## src/rtl/pim_pkg.sv

```systemverilog
// Shared PIM definitions: packet width, input-buffer sizing defaults and
// bit positions of the controller status register.
package pim_pkg;

    localparam int PIM_PACKET_WIDTH = 32;
    localparam int IPBUF_DEPTH      = 16;
    localparam int IPBUF_AFULL_LVL  = 12;

    localparam int IPBUF_STAT_W = 5;

    typedef enum logic [2:0] {
        STAT_FULL  = 3'd0,
        STAT_AFULL = 3'd1,
        STAT_EMPTY = 3'd2,
        STAT_OVF   = 3'd3,
        STAT_UDF   = 3'd4
    } ipbuf_stat_idx_e;

    // Packs buffer flags into the controller status word; bit order follows ipbuf_stat_idx_e.
    function automatic logic [IPBUF_STAT_W-1:0] ipbuf_status_pack(
        input logic full,
        input logic afull,
        input logic empty,
        input logic ovf,
        input logic udf
    );
        return {udf, ovf, empty, afull, full};
    endfunction

endpackage

```

## src/rtl/ipbuf_mem.sv

```systemverilog
// Register-array storage for the input packet buffer: one synchronous write
// port and one asynchronous read port. Contents are never cleared.
module ipbuf_mem #(
    parameter int WIDTH = 32,
    parameter int DEPTH = 16,
    parameter int AW    = 4
) (
    input  logic             clk,
    input  logic             we,
    input  logic [AW-1:0]    waddr,
    input  logic [WIDTH-1:0] wdata,
    input  logic [AW-1:0]    raddr,
    output logic [WIDTH-1:0] rdata
);

    logic [WIDTH-1:0] mem_r [DEPTH];

    // Storage write port.
    always_ff @(posedge clk) begin
        if (we) begin
            mem_r[waddr] <= wdata;
        end
    end

    assign rdata = mem_r[raddr];

endmodule

```

## src/rtl/ipbuf_fifo.sv

```systemverilog
// Input packet buffer feeding the MAC core: first-word-fall-through FIFO with
// registered occupancy, almost-full and sticky overflow/underflow status.
module ipbuf_fifo
    import pim_pkg::*;
#(
    parameter int PACKET_WIDTH = PIM_PACKET_WIDTH,
    parameter int DEPTH        = IPBUF_DEPTH,
    parameter int AFULL_LVL    = IPBUF_AFULL_LVL
) (
    input  logic                      clk,
    input  logic                      rst,
    input  logic                      rst_work,
    input  logic                      wen,
    input  logic [PACKET_WIDTH-1:0]   wdata,
    output logic                      full,
    output logic                      almost_full,
    output logic                      ipbuf_empty,
    input  logic                      ren_to_ipbuf,
    output logic [PACKET_WIDTH-1:0]   data_out,
    output logic [$clog2(DEPTH):0]    count,
    output logic                      overflow,
    output logic                      underflow
);

    localparam int AW = $clog2(DEPTH);

    localparam logic [AW-1:0] PTR_ZERO  = {AW{1'b0}};
    localparam logic [AW-1:0] PTR_ONE   = {{(AW-1){1'b0}}, 1'b1};
    localparam logic [AW:0]   CNT_ZERO  = {(AW+1){1'b0}};
    localparam logic [AW:0]   CNT_ONE   = {{AW{1'b0}}, 1'b1};
    localparam logic [AW:0]   FULL_CNT  = (AW+1)'(DEPTH);
    localparam logic [AW:0]   AFULL_CNT = (AW+1)'(AFULL_LVL);

    logic [AW-1:0]           wr_ptr_r;
    logic [AW-1:0]           rd_ptr_r;
    logic [AW:0]             count_next_s;
    logic                    wr_ok_s;
    logic                    pop_ok_s;
    logic                    clear_s;
    logic [PACKET_WIDTH-1:0] head_s;

    assign clear_s = rst | rst_work;

    ipbuf_mem #(
        .WIDTH (PACKET_WIDTH),
        .DEPTH (DEPTH),
        .AW    (AW)
    ) u_mem (
        .clk   (clk),
        .we    (wr_ok_s & ~clear_s),
        .waddr (wr_ptr_r),
        .wdata (wdata),
        .raddr (rd_ptr_r),
        .rdata (head_s)
    );

    // Acceptance and next occupancy; a pop from a full buffer frees the slot for a same-cycle write.
    always_comb begin
        pop_ok_s     = 1'b0;
        wr_ok_s      = 1'b0;
        count_next_s = count;
        pop_ok_s     = ren_to_ipbuf & ~ipbuf_empty;
        wr_ok_s      = wen & (~full | pop_ok_s);
        if (wr_ok_s && !pop_ok_s) begin
            count_next_s = count + CNT_ONE;
        end else if (!wr_ok_s && pop_ok_s) begin
            count_next_s = count - CNT_ONE;
        end else begin
            count_next_s = count;
        end
    end

    // Pointers, occupancy and status flags; flags are derived from the next count.
    always_ff @(posedge clk) begin
        if (clear_s) begin
            wr_ptr_r    <= PTR_ZERO;
            rd_ptr_r    <= PTR_ZERO;
            count       <= CNT_ZERO;
            full        <= 1'b0;
            almost_full <= 1'b0;
            ipbuf_empty <= 1'b1;
            overflow    <= 1'b0;
            underflow   <= 1'b0;
        end else begin
            if (wr_ok_s) begin
                wr_ptr_r <= wr_ptr_r + PTR_ONE;
            end
            if (pop_ok_s) begin
                rd_ptr_r <= rd_ptr_r + PTR_ONE;
            end
            count       <= count_next_s;
            full        <= (count_next_s == FULL_CNT);
            almost_full <= (count_next_s >= AFULL_CNT);
            ipbuf_empty <= (count_next_s == CNT_ZERO);
            if (wen && !wr_ok_s) begin
                overflow <= 1'b1;
            end
            if (ren_to_ipbuf && ipbuf_empty) begin
                underflow <= 1'b1;
            end
        end
    end

    // Head word is masked while empty so the MAC never sees stale storage.
    always_comb begin
        data_out = {PACKET_WIDTH{1'b0}};
        if (!ipbuf_empty) begin
            data_out = head_s;
        end else begin
            data_out = {PACKET_WIDTH{1'b0}};
        end
    end

endmodule
```

## config.mk

```make
export PLATFORM = ihp-sg13g2
export DESIGN_NAME = ipbuf_fifo
export DESIGN_NICKNAME = d
export VERILOG_FILES = /design/src/rtl/pim_pkg.sv /design/src/rtl/ipbuf_mem.sv /design/src/rtl/ipbuf_fifo.sv
export SDC_FILE = /design/constraint.sdc
export NUM_CORES = 1
export LEC_CHECK = 0
export ABC_CLOCK_PERIOD_IN_PS = 1320
export BUFFER_PORTS_ARGS = -buffer_cell sg13g2_buf_4
export CAP_MARGIN = 20
export CORE_MARGIN = 20
export CORE_UTILIZATION = 55
export DETAILED_ROUTE_END_ITERATION = 12
export GPL_TIMING_DRIVEN = 0
export PLACE_DENSITY = 0.78
export SYNTH_ARGS = -nofsm -noshare
export SYNTH_HDL_FRONTEND = slang
export SYNTH_SLANG_ARGS = --single-unit
```

## constraint.sdc

```tcl
create_clock -name clk -period 1.32 [get_ports clk]
set_clock_uncertainty 0.05 [all_clocks]
set_input_delay 0.264 -clock clk [delete_from_list [all_inputs] [get_ports clk]]
set_output_delay 0.264 -clock clk [all_outputs]
set_load 0.01 [all_outputs]
```

## ihp-sg13g2_excerpts/config.mk

```make
# Excerpt of ihp-sg13g2/config.mk
# The design's config.mk overrides what is set with ?=.
export DONT_USE_CELLS += \
sg13g2_lgcp_1 \
sg13g2_sighold \
sg13g2_slgcp_1 \
sg13g2_dfrbp_2
export IO_PLACER_V ?= Metal2
export IO_PLACER_H ?= Metal3
export CORE_MARGIN ?= 17.5
export PLACE_DENSITY ?= 0.65
export MIN_ROUTING_LAYER    ?= Metal2
export MAX_ROUTING_LAYER    ?= Metal5
```

## ihp-sg13g2_excerpts/tech.lef

```lef
# Excerpt of ihp-sg13g2/lef/sg13g2_tech.lef
LAYER Metal2
  TYPE ROUTING ;
  DIRECTION VERTICAL ;
  PITCH 0.48 ;
  WIDTH 0.20 ;
END Metal2
LAYER Metal3
  TYPE ROUTING ;
  DIRECTION HORIZONTAL ;
  PITCH 0.42 ;
  WIDTH 0.20 ;
END Metal3
LAYER Metal4
  TYPE ROUTING ;
  DIRECTION VERTICAL ;
  PITCH 0.48 ;
  WIDTH 0.20 ;
END Metal4
LAYER Metal5
  TYPE ROUTING ;
  DIRECTION HORIZONTAL ;
  PITCH 0.42 ;
  WIDTH 0.20 ;
END Metal5
# Excerpt of ihp-sg13g2/lef/sg13g2_stdcell.lef
SITE CoreSite
  CLASS CORE ;
  SIZE 0.48 BY 3.78 ;
END CoreSite
```

## ihp-sg13g2_excerpts/setRC.tcl

```tcl
# Excerpt of ihp-sg13g2/setRC.tcl
# kohm/um and pF/um, for estimates until the routed wires are extracted.
set_layer_rc -layer Metal2 -resistance 2.53519E-03 -capacitance 1.69121E-04
set_layer_rc -layer Metal3 -resistance 1.54329E-03 -capacitance 1.82832E-04
set_layer_rc -layer Metal4 -resistance 6.31424E-04 -capacitance 1.66454E-04
set_layer_rc -layer Metal5 -resistance 6.84051E-04 -capacitance 8.57431E-05
set_wire_rc -signal -resistance 2.07259E-03 -capacitance 1.73072E-04
set_wire_rc -clock -resistance 2.48603E-03 -capacitance 1.44812E-04
```

## ihp-sg13g2_excerpts/cells.lib

```liberty
/* An excerpt, not the whole library; the values are those that the flow read. It holds, for a
   selection of cell families, the type with the most instances after synthesis of the first run.
   Some cells of the worst setup path after layout of the first run are included. Delay tables are
   given for some arcs of that path. Further tables are examples, with their first few index points
   only. Other cells, attributes and tables are omitted. */
/* ihp-sg13g2/lib/sg13g2_stdcell_typ_1p20V_25C.lib */
library (sg13g2_stdcell_typ_1p20V_25C) {
  delay_model : table_lookup;
  capacitive_load_unit (1,pf);
  leakage_power_unit : "1pW";
  time_unit : "1ns";
  voltage_unit : "1V";
  nom_temperature : 25;
  nom_voltage : 1.2;
  operating_conditions (sg13g2_stdcell_typ_1p20V_25C) {
    process : 1;
    temperature : 25;
    voltage : 1.2;
  }
  power_lut_template (POWER_7x7ds1) {
    variable_1 : input_transition_time;
    variable_2 : total_output_net_capacitance;
  }
  lu_table_template (TIMING_DELAY_7x7ds1) {
    variable_1 : input_net_transition;
    variable_2 : total_output_net_capacitance;
  }
  power_lut_template (passive_POWER_7x1ds1) {
    variable_1 : input_transition_time;
  }
  cell (sg13g2_and2_1) {
    area : 9.072;
    pin (X) {
      direction : "output";
      function : "(A*B)";
      timing () {
        related_pin : "A";
        timing_sense : positive_unate;
        timing_type : combinational;
        cell_rise (TIMING_DELAY_7x7ds1) {
          index_1 ("0.0186, 0.0966, 0.174, 0.3294, 0.6408, 1.263, 2.5074");
          index_2 ("0.001, 0.0234, 0.039, 0.0648, 0.108, 0.18, 0.3");
          values ( \
            "0.0662975, 0.135082, 0.178785, 0.250414, 0.370133, 0.569514, 0.901405", \
            "0.0984872, 0.168245, 0.211872, 0.283658, 0.403311, 0.603293, 0.934841", \
            "0.119611, 0.190195, 0.234048, 0.305842, 0.425474, 0.624939, 0.957404", \
            "0.149466, 0.222967, 0.266575, 0.337999, 0.457728, 0.657588, 0.989787", \
            "0.189275, 0.270038, 0.31354, 0.384691, 0.503639, 0.703789, 1.03538", \
            "0.24278, 0.336912, 0.380839, 0.4522, 0.570777, 0.769751, 1.10164", \
            "0.314294, 0.430414, 0.478318, 0.550556, 0.670703, 0.870141, 1.2022" \
          );
        }
      }
    }
    pin (A) {
      direction : "input";
      capacitance : 0.00254256;
    }
    pin (B) {
      direction : "input";
      capacitance : 0.00253612;
    }
  }
  cell (sg13g2_buf_1) {
    area : 7.2576;
    cell_leakage_power : 110.317;
    pin (X) {
      direction : "output";
      function : "A";
    }
    pin (A) {
      direction : "input";
      capacitance : 0.00226339;
    }
  }
  cell (sg13g2_buf_2) {
    area : 9.072;
    pin (X) {
      direction : "output";
      function : "A";
      timing () {
        related_pin : "A";
        timing_sense : positive_unate;
        timing_type : combinational;
        cell_fall (TIMING_DELAY_7x7ds1) {
          index_1 ("0.0186, 0.0966, 0.174, 0.3294, 0.6408, 1.263, 2.5074");
          index_2 ("0.001, 0.0468, 0.078, 0.1296, 0.216, 0.36, 0.6");
          values ( \
            "0.0610477, 0.122568, 0.157706, 0.215185, 0.311077, 0.470558, 0.736255", \
            "0.0973287, 0.160149, 0.195372, 0.252816, 0.348678, 0.508213, 0.773823", \
            "0.121182, 0.185907, 0.221283, 0.278717, 0.374545, 0.533945, 0.799671", \
            "0.154834, 0.224317, 0.259635, 0.317004, 0.4127, 0.572011, 0.837483", \
            "0.200369, 0.278554, 0.314848, 0.371552, 0.466412, 0.625818, 0.890958", \
            "0.25536, 0.348347, 0.386094, 0.442896, 0.537948, 0.696205, 0.961124", \
            "0.323575, 0.436744, 0.478766, 0.539276, 0.635419, 0.794093, 1.05872" \
          );
        }
      }
    }
    pin (A) {
      direction : "input";
      capacitance : 0.00261926;
    }
  }
  cell (sg13g2_dfrbpq_1) {
    area : 48.9888;
    cell_leakage_power : 510.516;
    pin (Q) {
      direction : "output";
      function : "IQ";
    }
    pin (CLK) {
      direction : "input";
      capacitance : 0.00276968;
      internal_power () {
        rise_power (passive_POWER_7x1ds1) {
          index_1 ("0.0186, 0.0966");
          values ( \
            "0.0110468, 0.0106605" \
          );
        }
      }
    }
    pin (D) {
      direction : "input";
      capacitance : 0.00141962;
    }
    pin (RESET_B) {
      direction : "input";
      capacitance : 0.00508666;
    }
    ff (IQ,IQN) {
      clear : "RESET_B'";
      clocked_on : "CLK";
      next_state : "D";
    }
  }
  cell (sg13g2_mux2_1) {
    area : 18.144;
    cell_leakage_power : 246.339;
    pin (X) {
      direction : "output";
      function : "(!S*A0)+(S*A1)";
      internal_power () {
        related_pin : "S";
        rise_power (POWER_7x7ds1) {
          index_1 ("0.0186, 0.0966");
          index_2 ("0.001, 0.0234, 0.039");
          values ( \
            "0.00907677, 0.00945737, 0.00948487", \
            "0.00898543, 0.00934673, 0.00940513" \
          );
        }
      }
    }
    pin (A0) {
      direction : "input";
      capacitance : 0.00278055;
    }
    pin (A1) {
      direction : "input";
      capacitance : 0.00288461;
    }
    pin (S) {
      direction : "input";
      capacitance : 0.00505031;
    }
  }
}
```

## Yosys cells after proc, flatten, opt, wreduce, memory -nomap -nowiden

Memories as Yosys holds them, arrays and structs flattened. A register that Yosys moved wholly into a read port is not among the register bits.
Index checks and enable logic that the tools add are counted.

- Register bits after elaboration: 18
- Memory bits (writable): 512
- Bits of input ports: 37
- Output and inout port bits: 42
- Logic and storage cells: 37
- Memories: 1

Memories:

| memory | depth | bits a word | rd ports | clocked after Yosys merged registers in | wr ports | line | RTL |
|---|---|---|---|---|---|---|---|
| u_mem.mem_r | 16 | 32 | 1 | 1 | 1 | ipbuf_mem.sv:16 | `logic [WIDTH-1:0] mem_r [DEPTH];` |

- $add $sub $neg: 4
- $lt $le $gt $ge: 1
- Eq/ne operators: 1
- Muxes and demuxes: 7
- Bitwise gates (word level): 8
- Reductions and logical operators: 7

Operators with widths:

| operator | number |
|---|---|
| $mux W32 | 1 |
| $mux W5 | 2 |
| $add A4 B1 Y4 const B | 2 |
| $mux W4 | 2 |
| $add A5 B1 Y5 const B | 1 |
| $eq A5 B5 Y1 const B | 1 |
| $ge A5 B4 Y1 const B | 1 |
| $logic_not A5 Y1 | 1 |
| $sub A5 B1 Y5 const B | 1 |
| $logic_and A1 B1 Y1 | 4 |
| $and A1 B1 Y1 | 3 |
| $not A1 Y1 | 3 |
| $logic_not A1 Y1 | 2 |
| $mux W1 | 2 |
| $or A1 B1 Y1 | 2 |

## Longest topological paths before layout

Gate-level depths: netlist of the first run.

- Depth after elaboration: 9
- Mapped depth: 10
- Mapped depth without buffers: 5

## By module

Synthesis of the first run repeated with hierarchy kept, for this count alone.

- Cells, all modules: 1588
- Area total of the unflattened synthesis: 45845.6 µm²

By module, submodules not included:

| module | times used | cells each | area an instance (µm²) |
|---|---|---|---|
| ipbuf_mem | 1 | 1457 | 43846.2 |
| ipbuf_fifo | 1 | 131 | 1999.4 |

## Least setup slack after synthesis of the first run

No wires, ideal clock.

- Kind: register to register
- From: register ipbuf_empty
- To: memory u_mem.mem_r[15][10]
- Library setup time: 0.118 ns
- Arrival time: 1.254 ns
- Required time: 1.152 ns
- Path slack: -0.102 ns
- Stages on the path, launching flop included: 11
- Cells stage by stage: dfrbpq_1 > buf_16 > nand2b_2 > a21oi_2 > buf_8 > nand4_1 > buf_4 > or2_2 > buf_16 > buf_16 > mux2_1

- Cells in the longest elaborated chain, start to end: 7

Ends and longest elaborated chain:

| element | line | RTL |
|---|---|---|
| start, declared | ipbuf_fifo.sv:17 | `output logic ipbuf_empty,` |
| start signal, assigned | ipbuf_fifo.sv:94 | `ipbuf_empty <= (count_next_s == CNT_ZERO);` |
| $not A1 Y1 | ipbuf_fifo.sv:62 | `pop_ok_s = ren_to_ipbuf & ~ipbuf_empty;` |
| $and A1 B1 Y1 | ipbuf_fifo.sv:62 |  |
| $or A1 B1 Y1 | ipbuf_fifo.sv:63 | `wr_ok_s = wen & (~full \| pop_ok_s);` |
| $and A1 B1 Y1 | ipbuf_fifo.sv:63 |  |
| $and A1 B1 Y1 | ipbuf_fifo.sv:50 | `.we (wr_ok_s & ~clear_s),` |
| $mux W1 | ipbuf_mem.sv:20 | `if (we) begin` |
| $mux W1 (not written as such) | ipbuf_mem.sv:21 | `mem_r[waddr] <= wdata;` |
| end, declared | ipbuf_mem.sv:16 |  |

No other way between the ends.

## Use of the excerpt's cells after synthesis of the first run

Cells by type:

| cell type | number | total area (µm²) |
|---|---|---|
| mux2_1 | 578 | 10487.2 |
| dfrbpq_1 | 534 | 26160.0 |
| buf_1 | 98 | 711.2 |
| buf_2 | 25 | 226.8 |
| and2_1 | 5 | 45.4 |
| types not in the excerpt (29) | 423 | 8392.2 |
| total | 1663 | 46022.9 |

## Worst setup path after layout of the first run, arc by arc

With extracted wires. A load is pins plus wire; the timer also models wire resistance, so a delay can differ from the table's value at that load.

- Kind: register to output
- Clock arrival at the launching flip-flop: 0.3258 ns

Arcs:

| cell type | timing arc | edges | wire delay to the input (ns) | slew at the input (ns) | fanout | output load (pF) | arc delay (ns) | arrival at the output (ns) |
|---|---|---|---|---|---|---|---|---|
| dfrbpq_2 | CLK to Q | rise to fall | 0.0000 | 0.0241 | 2 | 0.0222 | 0.1979 | 0.5237 |
| buf_8 | A to X | fall to fall | 0.0006 | 0.0466 | 7 | 0.0653 | 0.0986 | 0.6229 |
| buf_2 | A to X | fall to fall | 0.0007 | 0.0393 | 1 | 0.0135 | 0.0874 | 0.7110 |
| buf_8 | A to X | fall to fall | 0.0003 | 0.0332 | 2 | 0.0248 | 0.0783 | 0.7896 |
| buf_16 | A to X | fall to fall | 0.0003 | 0.0248 | 8 | 0.1264 | 0.0860 | 0.8759 |
| mux4_1 | S0 to X | fall to rise | 0.0009 | 0.0389 | 1 | 0.0118 | 0.2242 | 1.1010 |
| and2_1 | A to X | rise to rise | 0.0002 | 0.0670 | 1 | 0.0078 | 0.1072 | 1.2084 |
| a21oi_1 | B1 to Y | rise to fall | 0.0001 | 0.0444 | 1 | 0.0051 | 0.0406 | 1.2491 |
| o21ai_1 | A2 to Y | fall to rise | 0.0000 | 0.0679 | 1 | 0.0268 | 0.2616 | 1.5107 |
| buf_4 | A to X | rise to rise | 0.0010 | 0.2878 | 1 | 0.0140 | 0.1859 | 1.6976 |

- Arrival time: 1.6978 ns
- Required time: 1.0060 ns
- Path slack: -0.6918 ns

==> results of run 1 <==
-- worst reg2reg max path, stage by stage, from the launching register on --
cell             delay, ns
sg13g2_dfrbpq_2       0.20
sg13g2_buf_16         0.09
sg13g2_nand2b_2       0.12
sg13g2_a21oi_2        0.09
sg13g2_buf_8          0.10
sg13g2_and3_2         0.17
sg13g2_buf_1          0.08
sg13g2_nand3_1        0.15
sg13g2_buf_8          0.14
sg13g2_buf_16         0.09
sg13g2_buf_16         0.08
sg13g2_buf_16         0.08
sg13g2_mux2_1         0.14
-- flip-flops by register name (all words and copies together), names as in the netlist, named ones only --
signal       flops
almost_full      1
wr_ptr_r         4
count            5
u_mem.mem_r    512
ipbuf_empty      1
full             1
overflow         1
rd_ptr_r         4
underflow        1
-- cells in the mapped netlist --
master           instances
sg13g2_a21o_1            1
sg13g2_a21oi_1          20
sg13g2_a21oi_2           1
sg13g2_a221oi_1          1
sg13g2_a22oi_1          31
sg13g2_and2_1            5
sg13g2_and3_1            3
sg13g2_buf_1            98
sg13g2_buf_16           20
sg13g2_buf_2            25
sg13g2_buf_4            20
sg13g2_buf_8            34
sg13g2_dfrbpq_1        534
sg13g2_inv_1            19
sg13g2_mux2_1          578
sg13g2_mux4_1          111
sg13g2_nand2_1          11
sg13g2_nand2b_1          8
sg13g2_nand2b_2          3
sg13g2_nand3_1           9
sg13g2_nand3b_1          1
sg13g2_nand4_1           5
sg13g2_nor2_1           54
sg13g2_nor2_2            3
sg13g2_nor2b_1           5
sg13g2_nor2b_2           1
sg13g2_nor3_1           13
sg13g2_nor3_2            1
sg13g2_o21ai_1          29
sg13g2_or2_1             5
sg13g2_or2_2             1
sg13g2_tiehi             1
sg13g2_xnor2_1           5
sg13g2_xor2_1            7
-- cell usage in the layout, fill, tap and decap left out, drive strengths merged --
cell,netlist,routed
buf,197,552
a221oi,1,1
mux2,578,578
nand2b,11,11
nand2,11,11
or2,6,6
a21oi,21,21
a21o,1,1
nand3b,1,1
nand3,9,9
nor3,14,14
mux4,111,111
o21ai,29,29
nand4,5,5
dfrbpq,534,534
nor2,57,57
xnor2,5,5
xor2,7,7
nor2b,6,6
and2,5,5
inv,19,20
a22oi,31,31
and3,3,3
tiehi,1,534
-- through the flow --
| stage | power, W | util, % |
|---|---|---|
| after floorplan | 0.0239 | - |
| after global placement | 0.0243 | 61.8 |
| after detailed placement | 0.0243 | 62.9 |
| after CTS | 0.0400 | 72.2 |
| after global routing | 0.0409 | 74.4 |
| final | 0.0402 | 74.4 |
-- final cells by class --
class | instances | area share (%)
sequential | 534 | 42.9
multi-input combinational | 912 | 27.8
timing repair buffer | 267 | 9.44
clock buffer | 97 | 7.22
tie | 534 | 6.36
buffer | 188 | 6.11
inverter | 19 | 0.170
clock inverter | 1 | 0.0119
-- power by group --
| group | internal (W) | switching [W] |
|---|---|---|
| clock network | 0.0107 | 0.00521 |
| registers | 0.0226 | 0.000196 |
| logic | 0.000785 | 0.000775 |
| total | 0.0341 | 0.00618 |
-- how the worst min path moves through the flow --
stage | end | slack, ns
after global routing | underflow | 0.05
after floorplan | underflow | 0.24
after global placement | underflow | 0.23
after detailed placement | underflow | 0.24
final | underflow | 0.09
after CTS | underflow | 0.05
-- metal layers --
metal,routed length (µm),part of all wire (%),vias up,global-route usage (%)
Metal2,57900,52,8023,30.6
Metal5,155,0.14,-,0.00950
Metal4,5550,5.0,16,0.649
Metal1,-,-,7818,-
Metal3,47000,42,568,19.7
-- cells by family after synthesis --
logic type             count (synthesis)  synth area share (%)
flip-flops                           534                  56.8
AND/OR/NAND/NOR                      128                  2.39
buffers and inverters                216                  6.61
multiplexers                         689                  32.0
other                                  1                0.0158
XOR/XNOR                              12                 0.378
AO/OA/AOI/OAI                         83                  1.79
-- repair_timing --
action,CTS,global route
resized for setup,348,134
pin swaps,27,26
endpoints found under the hold margin,0,0
setup buffers,49,50
setup endpoints to repair,543,543
==> flow_summary.yaml, run 1 <==
sta:
  drv_fanout: 1
  final_tns_setup_ns: -135.77
  rsz_0062_raised_after_global_routing: "true"
  finalMaxSlewViolations: 0
  postLayoutSetupSlackWorst_ns: -0.692
  achievable-frequency_mhz: 497
  worst_hold_slack_ns: 0.0896
  finalHoldViolations: 0
  timing.slew.headroom_pct: 88.5
  worst_pin_slew_ns: 0.288
  timing.final.crit_share_pct: 152
  min_period_ns: 2.01
  setup_viol: 540
placement:
  count_of_buffers_inserted_at_the_top_level_ports: 45
  dpl.hpwl_um: 74700
  gp_routability_congestion: 0.482
  dpl.cell_count: 2364
  placed_area_mm2: 0.0515
  detailedPlace.worstSlack_ns: -1.54
min_path:
  hold_start: "ren_to_ipbuf"
  whs_path_depth: 3
  hold_path_class: "in2reg"
setup_path:
  cpMaxStageDelayCell: "sg13g2_o21ai_1"
  critical_path.startpoint_type: "flop"
  cp_data_required_time_ns: 1.01
  last_element_of_the_critical_path: "data_out[0]"
  crit_path_cell_trace: "buf_8 > buf_2 > buf_8 > buf_16 > mux4_1 > and2_1 > a21oi_1 > o21ai_1 > buf_4"
  r2r-start: "ipbuf_empty"
  arrival_ns: 1.70
  timing.critical_path.to_type: "primary output"
  worstReg2RegEnd: "u_mem.mem_r[10][9]"
  worstRegToRegCells: 12
  worst-path-stages: 9
  worstPathMaxFanout: 8
  critical_path.n_buffers_inverters: 5
  worstSetupPathType: "reg2out"
  cp_common_cell: "sg13g2_buf_8"
  timing.critical_path.slowest_cell_delay_ns: 0.26
  worst-r2r-setup-slack_ns: -0.38
  critPathTopFamily: "buffers and inverters"
outcome:
  failed_checks: "fanout limit, setup timing"
  status: "finished with violations"
synthesis:
  synthDominantCellAreaShare_pct: 56.8
  postSynthCellCount: 1663
  synth_top_area_cell: "sg13g2_dfrbpq_1"
  synthesis.area_mm2: 0.0460
  ys_ff_latch: 534
  synthesis.area_per_instance_um2: 27.7
  yosys.cell_types.count: 34
  netlist_top_cells_area: "sg13g2_dfrbpq_1 57%, sg13g2_mux2_1 23%, sg13g2_mux4_1 9.2%"
  synth_warnings: 1
  seq_area_frac_synth_pct: 56.8
floorplanning:
  core.rowCount: 75
  die_h_um: 329
  dieWidth_um: 329
  die_area_mm2: 0.108
  area_inside_the_core_boundary_mm2: 0.0819
  io_pins: 79
  n_tap_cell: 0
  initial_utilization_pct: 56.2
clocking:
  cts-root-to-sink-buffers: 3
  ctsHtreeMaxLevel: 4
  worstSkewPairLatency_ns: 0.33
  tritoncts: "built"
  cts_buffers: 84
  cts_hold_buf: 0
  cts-root-buf: "sg13g2_buf_16"
  numClockSinks: 534
  clk_pin_slew_ns: 0.02
routing:
  post_drt_via_cell_ratio: 6.44
  post_drt_wl_per_cell_um: 43.3
  drtIter0Drc: 1178
  dr_total_vias: 16400
  postRouteAntennaNets: 0
  drt_wl_total_um: 111000
  drc: 0
  number_of_optimization_iterations_in_the_first_detailed_route_pass: 5
power_and_ir_drop:
  worst_ir_drop_vdd_mv: 25.4
  p_leak_nw: 1970
  cellPowerDensity_mw_per_mm2: 660
final_layout:
  growth_of_design_area_from_synthesis_to_finish_pct: 32.5
  fraction_of_final_layout_cells_with_drive_strength_greater_than_1_pct: 17.1
  regArea_mm2: 0.0262
  multi_input_area_mm2: 0.0169
  final_area_mm2: 0.0610
  antenna_cells_inserted: 0
  finish.net_count: 2577
  fill_cell_instance_count_of_the_final_layout: 2785
  post_layout_nonfiller_instances: 2552
global_routing:
  track_usage_pct: 12.5
  maximum_number_of_pins_on_one_net_before_global_route_repair: 17
  grt_pass1_vias: 16800
  gr_ovfl_total: 0
  grt_pass1_wl_um: 148000
  grt_antenna_before_repair: 0
flow_run:
  cap_viol_max_count: 0
No activity file was read; power rests on OpenSTA's default activity.
==> inputs of run 2 (changes only) <==
--- a/config.mk
+++ b/config.mk
@@ -8,10 +8,12 @@
 export ABC_CLOCK_PERIOD_IN_PS = 1320
 export BUFFER_PORTS_ARGS = -buffer_cell sg13g2_buf_4
 export CAP_MARGIN = 20
+export CORE_ASPECT_RATIO = 1.25
 export CORE_MARGIN = 20
 export CORE_UTILIZATION = 55
 export DETAILED_ROUTE_END_ITERATION = 12
 export GPL_TIMING_DRIVEN = 0
+export MAX_ROUTING_LAYER = Metal4
 export PLACE_DENSITY = 0.78
 export SYNTH_ARGS = -nofsm -noshare
 export SYNTH_HDL_FRONTEND = slang
==> flow_summary.yaml, run 2 (synthesized netlist as in run 1, its figures left out) <==
clocking:
  cts_hold_buf: 0
  tritoncts: "built"
  numClockSinks: 534
  cts-root-buf: "sg13g2_buf_16"
  cts_buffers: 84
  ctsHtreeMaxLevel: 4
  clk_pin_slew_ns: 0.03
  worstSkewPairLatency_ns: 0.34
  cts-root-to-sink-buffers: 3
final_layout:
  layout_commonest_cell: "sg13g2_mux2_1"
  finish.net_count: 2636
  growth_of_design_area_from_synthesis_to_finish_pct: 36.6
  final_cell_mix: "578 x sg13g2_mux2_1, 534 x sg13g2_tiehi, 531 x sg13g2_dfrbpq_1, 239 x sg13g2_buf_16, 172 x sg13g2_buf_1"
  postLayoutCoreUtil_pct: 76.7
  fraction_of_final_layout_cells_with_drive_strength_greater_than_1_pct: 18.7
  largest_register_ff_count: 512
  top_regs: "u_mem.mem_r: 512 flops, count: 5 flops"
  antenna_cells_inserted: 0
  registers.top_by_ff_count: "u_mem.mem_r"
  final_area_mm2: 0.0629
setup_path:
  critical_path.startpoint_type: "flop"
  timing.critical_path.to_type: "primary output"
  worstPathMaxFanout: 7
  arrival_ns: 1.79
  critPathTopFamily: "buffers and inverters"
  crit_path_cell_trace: "buf_8 > buf_16 > buf_16 > buf_1 > mux2_1 > nor2_1 > nor2_2 > a22oi_1 > o21ai_1 > buf_4"
  cp_data_required_time_ns: 1.01
  cp_common_cell: "sg13g2_buf_16"
  worstSetupPathType: "reg2out"
  timing.critical_path.slowest_cell_delay_ns: 0.23
  cpMaxStageDelayCell: "sg13g2_dfrbpq_2"
  critical_path.n_buffers_inverters: 5
sta:
  drv_fanout: 1
  achievable-frequency_mhz: 476
  setup_viol: 546
  worst_hold_slack_ns: 0.0878
  finalHoldViolations: 0
  timing.slew.headroom_pct: 89.6
  rsz_0062_raised_after_global_routing: "true"
  finalMaxSlewViolations: 0
  timing.final.crit_share_pct: 159
  min_period_ns: 2.10
  postLayoutSetupSlackWorst_ns: -0.779
  worst_pin_slew_ns: 0.261
floorplanning:
  core.rowCount: 84
  io_pins: 79
  die_h_um: 363
  area_inside_the_core_boundary_mm2: 0.0820
  initial_utilization_pct: 56.1
  n_tap_cell: 0
  dieWidth_um: 299
  die_area_mm2: 0.109
global_routing:
  grt_antenna_before_repair: 0
  maximum_number_of_pins_on_one_net_before_global_route_repair: 17
  grt_pass1_wl_um: 150000
  grt_pass1_vias: 17100
  gr_ovfl_total: 0
  track_usage_pct: 17.3
flow_run:
  cap_viol_max_count: 0
routing:
  post_drt_via_cell_ratio: 6.82
  detailroute.wirelength.metal4_um: 10400
  drt_wl_total_um: 122000
  post_drt_wl_per_cell_um: 46.8
  drc: 0
  metal3RoutedLength_um: 48800
  dr_total_vias: 17800
  postRouteAntennaNets: 0
  number_of_optimization_iterations_in_the_first_detailed_route_pass: 5
  metal2_wirelength_um: 62900
  drtIter0Drc: 1471
outcome:
  failed_checks: "fanout limit, setup timing"
  status: "finished with violations"
power_and_ir_drop:
  worst_ir_drop_vdd_mv: 9.93
  cellPowerDensity_mw_per_mm2: 643
  totalPowerFinal_w: 0.0404
  p_leak_nw: 1920
min_path:
  hold_path_class: "in2reg"
placement:
  placed_area_mm2: 0.0515
  count_of_buffers_inserted_at_the_top_level_ports: 45
  dpl.hpwl_um: 74600
  detailedPlace.worstSlack_ns: -1.60
  gp_routability_congestion: 0.606
==> run 2: cell types whose count changed in the layout (fill, tap and decap cells not counted), sizes merged <==
cell | previous run | this run
buf | 552 | 611
==> run 2: power by group <==
group	switching [W]	internal, W
Combinational	0.000828	0.000802
Clock	0.00533	0.0107
Sequential	0.000211	0.0226
Total	0.00637	0.0341
==> run 2: per-layer routing <==
layer	share of wire (%)	vias to the layer above	track usage [%]
Metal1	-	7965	-
Metal2	52	8865	31.1
Metal3	40	989	19.3
Metal4	8.5	0	1.03
Metal5	0	-	-
==> run 2: timing repair <==
item / in CTS / in global routing
setup buffers: 47 / 112
hold endpoints to repair: 0 / 0
setup endpoints to repair: 524 / 547
pin swaps: 23 / 24
resized for setup: 353 / 244
==> run 2: path summary, 6_finish.rpt <==
kind	start	to	slack (ns)	depth (start not counted)
worst max-delay path	flop	data_out[20]	-0.78	10
worst max register to register	ipbuf_empty	u_mem.mem_r[5][27]	-0.50	13
worst min-delay path	ren_to_ipbuf	underflow	0.09	3
worst min register to register	underflow	underflow	0.24	2
==> run 2: area by class of cell <==
class                           count  area, µm²
Buffer                            189       4030
Clock buffer                       97       4400
Clock inverter                      1       7.26
Fill cell                        2582      19100
Inverter                           19        103
Multi-Input combinational cell    912      17000
Sequential cell                   534      26200
Tie cell                          534       3880
Timing Repair Buffer              325       7280
==> run 2: metrics by stage <==
stage               setup TNS [ns]  cells
finish                     -168.31   2611
global route               -196.40   2611
CTS                        -107.98   2504
detailed placement         -231.92   2364
global placement            -92.94   2241
floorplan                    -3.69   2196
==> run 2: tightest hold or removal path, stage by stage <==
cell,delay [ns]
sg13g2_buf_4,0.06
sg13g2_a21oi_1,0.07
sg13g2_nor2_1,0.03
==> inputs of run 3 (changes only) <==
--- a/config.mk
+++ b/config.mk
@@ -8,7 +8,7 @@
 export ABC_CLOCK_PERIOD_IN_PS = 1320
 export BUFFER_PORTS_ARGS = -buffer_cell sg13g2_buf_4
 export CAP_MARGIN = 20
-export CORE_ASPECT_RATIO = 1.25
+export CORE_ASPECT_RATIO = 0.9
 export CORE_MARGIN = 20
 export CORE_UTILIZATION = 55
 export DETAILED_ROUTE_END_ITERATION = 12
==> flow_summary.yaml, run 3 (synthesized netlist as in run 1, its figures left out) <==
outcome:
  status: "finished with violations"
  failed_checks: "fanout limit, setup timing"
setup_path:
  worstPathMaxFanout: 8
  worstSetupPathType: "reg2out"
  crit_path_cell_trace: "buf_8 > buf_4 > buf_16 > mux2_1 > nor2_1 > nor3_2 > a21oi_2 > o21ai_1 > buf_4"
  timing.critical_path.to_type: "primary output"
  cp_data_required_time_ns: 1.01
  arrival_ns: 1.66
  cp_common_cell: "sg13g2_buf_4"
  timing.critical_path.slowest_cell_delay_ns: 0.21
  critical_path.startpoint_type: "flop"
  cpMaxStageDelayCell: "sg13g2_dfrbpq_2"
floorplanning:
  die_h_um: 314
  dieWidth_um: 345
  core.rowCount: 71
  initial_utilization_pct: 56.4
  area_inside_the_core_boundary_mm2: 0.0817
  io_pins: 79
  n_tap_cell: 0
  die_area_mm2: 0.108
final_layout:
  layout_commonest_cell: "sg13g2_mux2_1"
  finish.net_count: 2639
  multi_input_area_mm2: 0.0170
  largest_register_ff_count: 512
  postLayoutCoreUtil_pct: 78.4
  fraction_of_final_layout_cells_with_drive_strength_greater_than_1_pct: 19.5
  antenna_cells_inserted: 0
  growth_of_design_area_from_synthesis_to_finish_pct: 39.1
  top_regs: "u_mem.mem_r: 512 flops, count: 5 flops"
  registers.top_by_ff_count: "u_mem.mem_r"
  final_cell_mix: "578 x sg13g2_mux2_1, 534 x sg13g2_tiehi, 531 x sg13g2_dfrbpq_1, 272 x sg13g2_buf_16, 154 x sg13g2_buf_1"
  regArea_mm2: 0.0262
  fill_cell_instance_count_of_the_final_layout: 2345
routing:
  post_drt_via_cell_ratio: 6.90
  dr_total_vias: 18000
  post_drt_wl_per_cell_um: 48.9
  postRouteAntennaNets: 0
  drc: 0
  drt_wl_total_um: 128000
  number_of_optimization_iterations_in_the_first_detailed_route_pass: 5
  drtIter0Drc: 1556
sta:
  drv_fanout: 1
  final_tns_setup_ns: -225.10
  finalHoldViolations: 0
  timing.final.crit_share_pct: 150
  rsz_0062_raised_after_global_routing: "true"
  min_period_ns: 1.97
  timing.slew.headroom_pct: 87.9
  finalMaxSlewViolations: 0
  worst_pin_slew_ns: 0.302
  achievable-frequency_mhz: 507
  postLayoutSetupSlackWorst_ns: -0.654
  setup_viol: 555
clocking:
  clk_pin_slew_ns: 0.03
  ctsHtreeMaxLevel: 4
  cts-root-buf: "sg13g2_buf_16"
  worstSkewPairLatency_ns: 0.34
  tritoncts: "built"
  cts-root-to-sink-buffers: 3
  numClockSinks: 534
  cts_buffers: 84
  cts_hold_buf: 0
power_and_ir_drop:
  cellPowerDensity_mw_per_mm2: 635
  p_leak_nw: 1890
  totalPowerFinal_w: 0.0406
  worst_ir_drop_vdd_mv: 11.5
global_routing:
  grt_pass1_wl_um: 149000
  grt_antenna_before_repair: 0
  gr_ovfl_total: 0
  grt_pass1_vias: 17000
  track_usage_pct: 17.2
  maximum_number_of_pins_on_one_net_before_global_route_repair: 17
placement:
  dpl.hpwl_um: 74100
  count_of_buffers_inserted_at_the_top_level_ports: 45
  gp_routability_congestion: 0.581
min_path:
  hold_path_class: "in2reg"
flow_run:
  cap_viol_max_count: 0
==> run 3: cell count changes in the layout (fill, tap and decap cells not counted), sizes merged <==
cell,previous run,this run
buf,611,614
==> run 3: per-stage QoR <==
stage                     setup slack [ns]  area (µm²)  instances  hold slack, ns
after floorplan                    -0.0334       50000       2196           0.237
after global placement              -0.772       50600       2241           0.229
after detailed placement             -1.64       51500       2364           0.236
after CTS                           -0.630       59600       2513          0.0694
after global routing                -0.787       64000       2614          0.0512
final                               -0.654       64000       2614           0.104
==> run 3: where the power goes <==
part           switching (W)  internal [W]
clock                0.00545        0.0107
combinational       0.000865      0.000835
sequential          0.000225        0.0226
==> run 3: final timing paths <==
path                  startpoint             endpoint  slack (ns)  depth (start not counted)
max reg2reg          ipbuf_empty   u_mem.mem_r[5][21]       -0.63                         12
max                         flop         data_out[11]       -0.65                          9
min                 ren_to_ipbuf            underflow        0.10                          3
min reg2reg  u_mem.mem_r[14][28]  u_mem.mem_r[14][28]        0.26                          1
==> run 3: timing repair <==
action / in CTS / in global routing
pin swaps: 27 / 33
setup buffers: 58 / 114
setup endpoints to repair: 543 / 553
gates resized for setup: 392 / 308
==> run 3: critical path, delay by kind of cell, from the launching register on <==
kind	cells	cell delay, ns
compound gates	2	0.27
buf+inv	4	0.51
flops	1	0.21
mux	1	0.12
simple gates	2	0.21
==> run 3: routing by layer <==
layer	wire (µm)	share of wire [%]	vias to the layer above	track usage [%]
Metal1	-	-	7950	-
Metal2	64900	51	8978	30.1
Metal3	51700	41	1103	20.4
Metal4	11100	8.7	0	0.394
Metal5	0	0	-	-
==> run 3: area by class of cell <==
class,count,share of cell area (%)
repair buffers,334,13.3
inverters,19,0.162
tie cells,534,6.05
plain buffers,183,6.24
multi-input cells,912,26.5
clock inverters,1,0.0113
flip-flops and latches,534,40.9
clock buffers,97,6.87
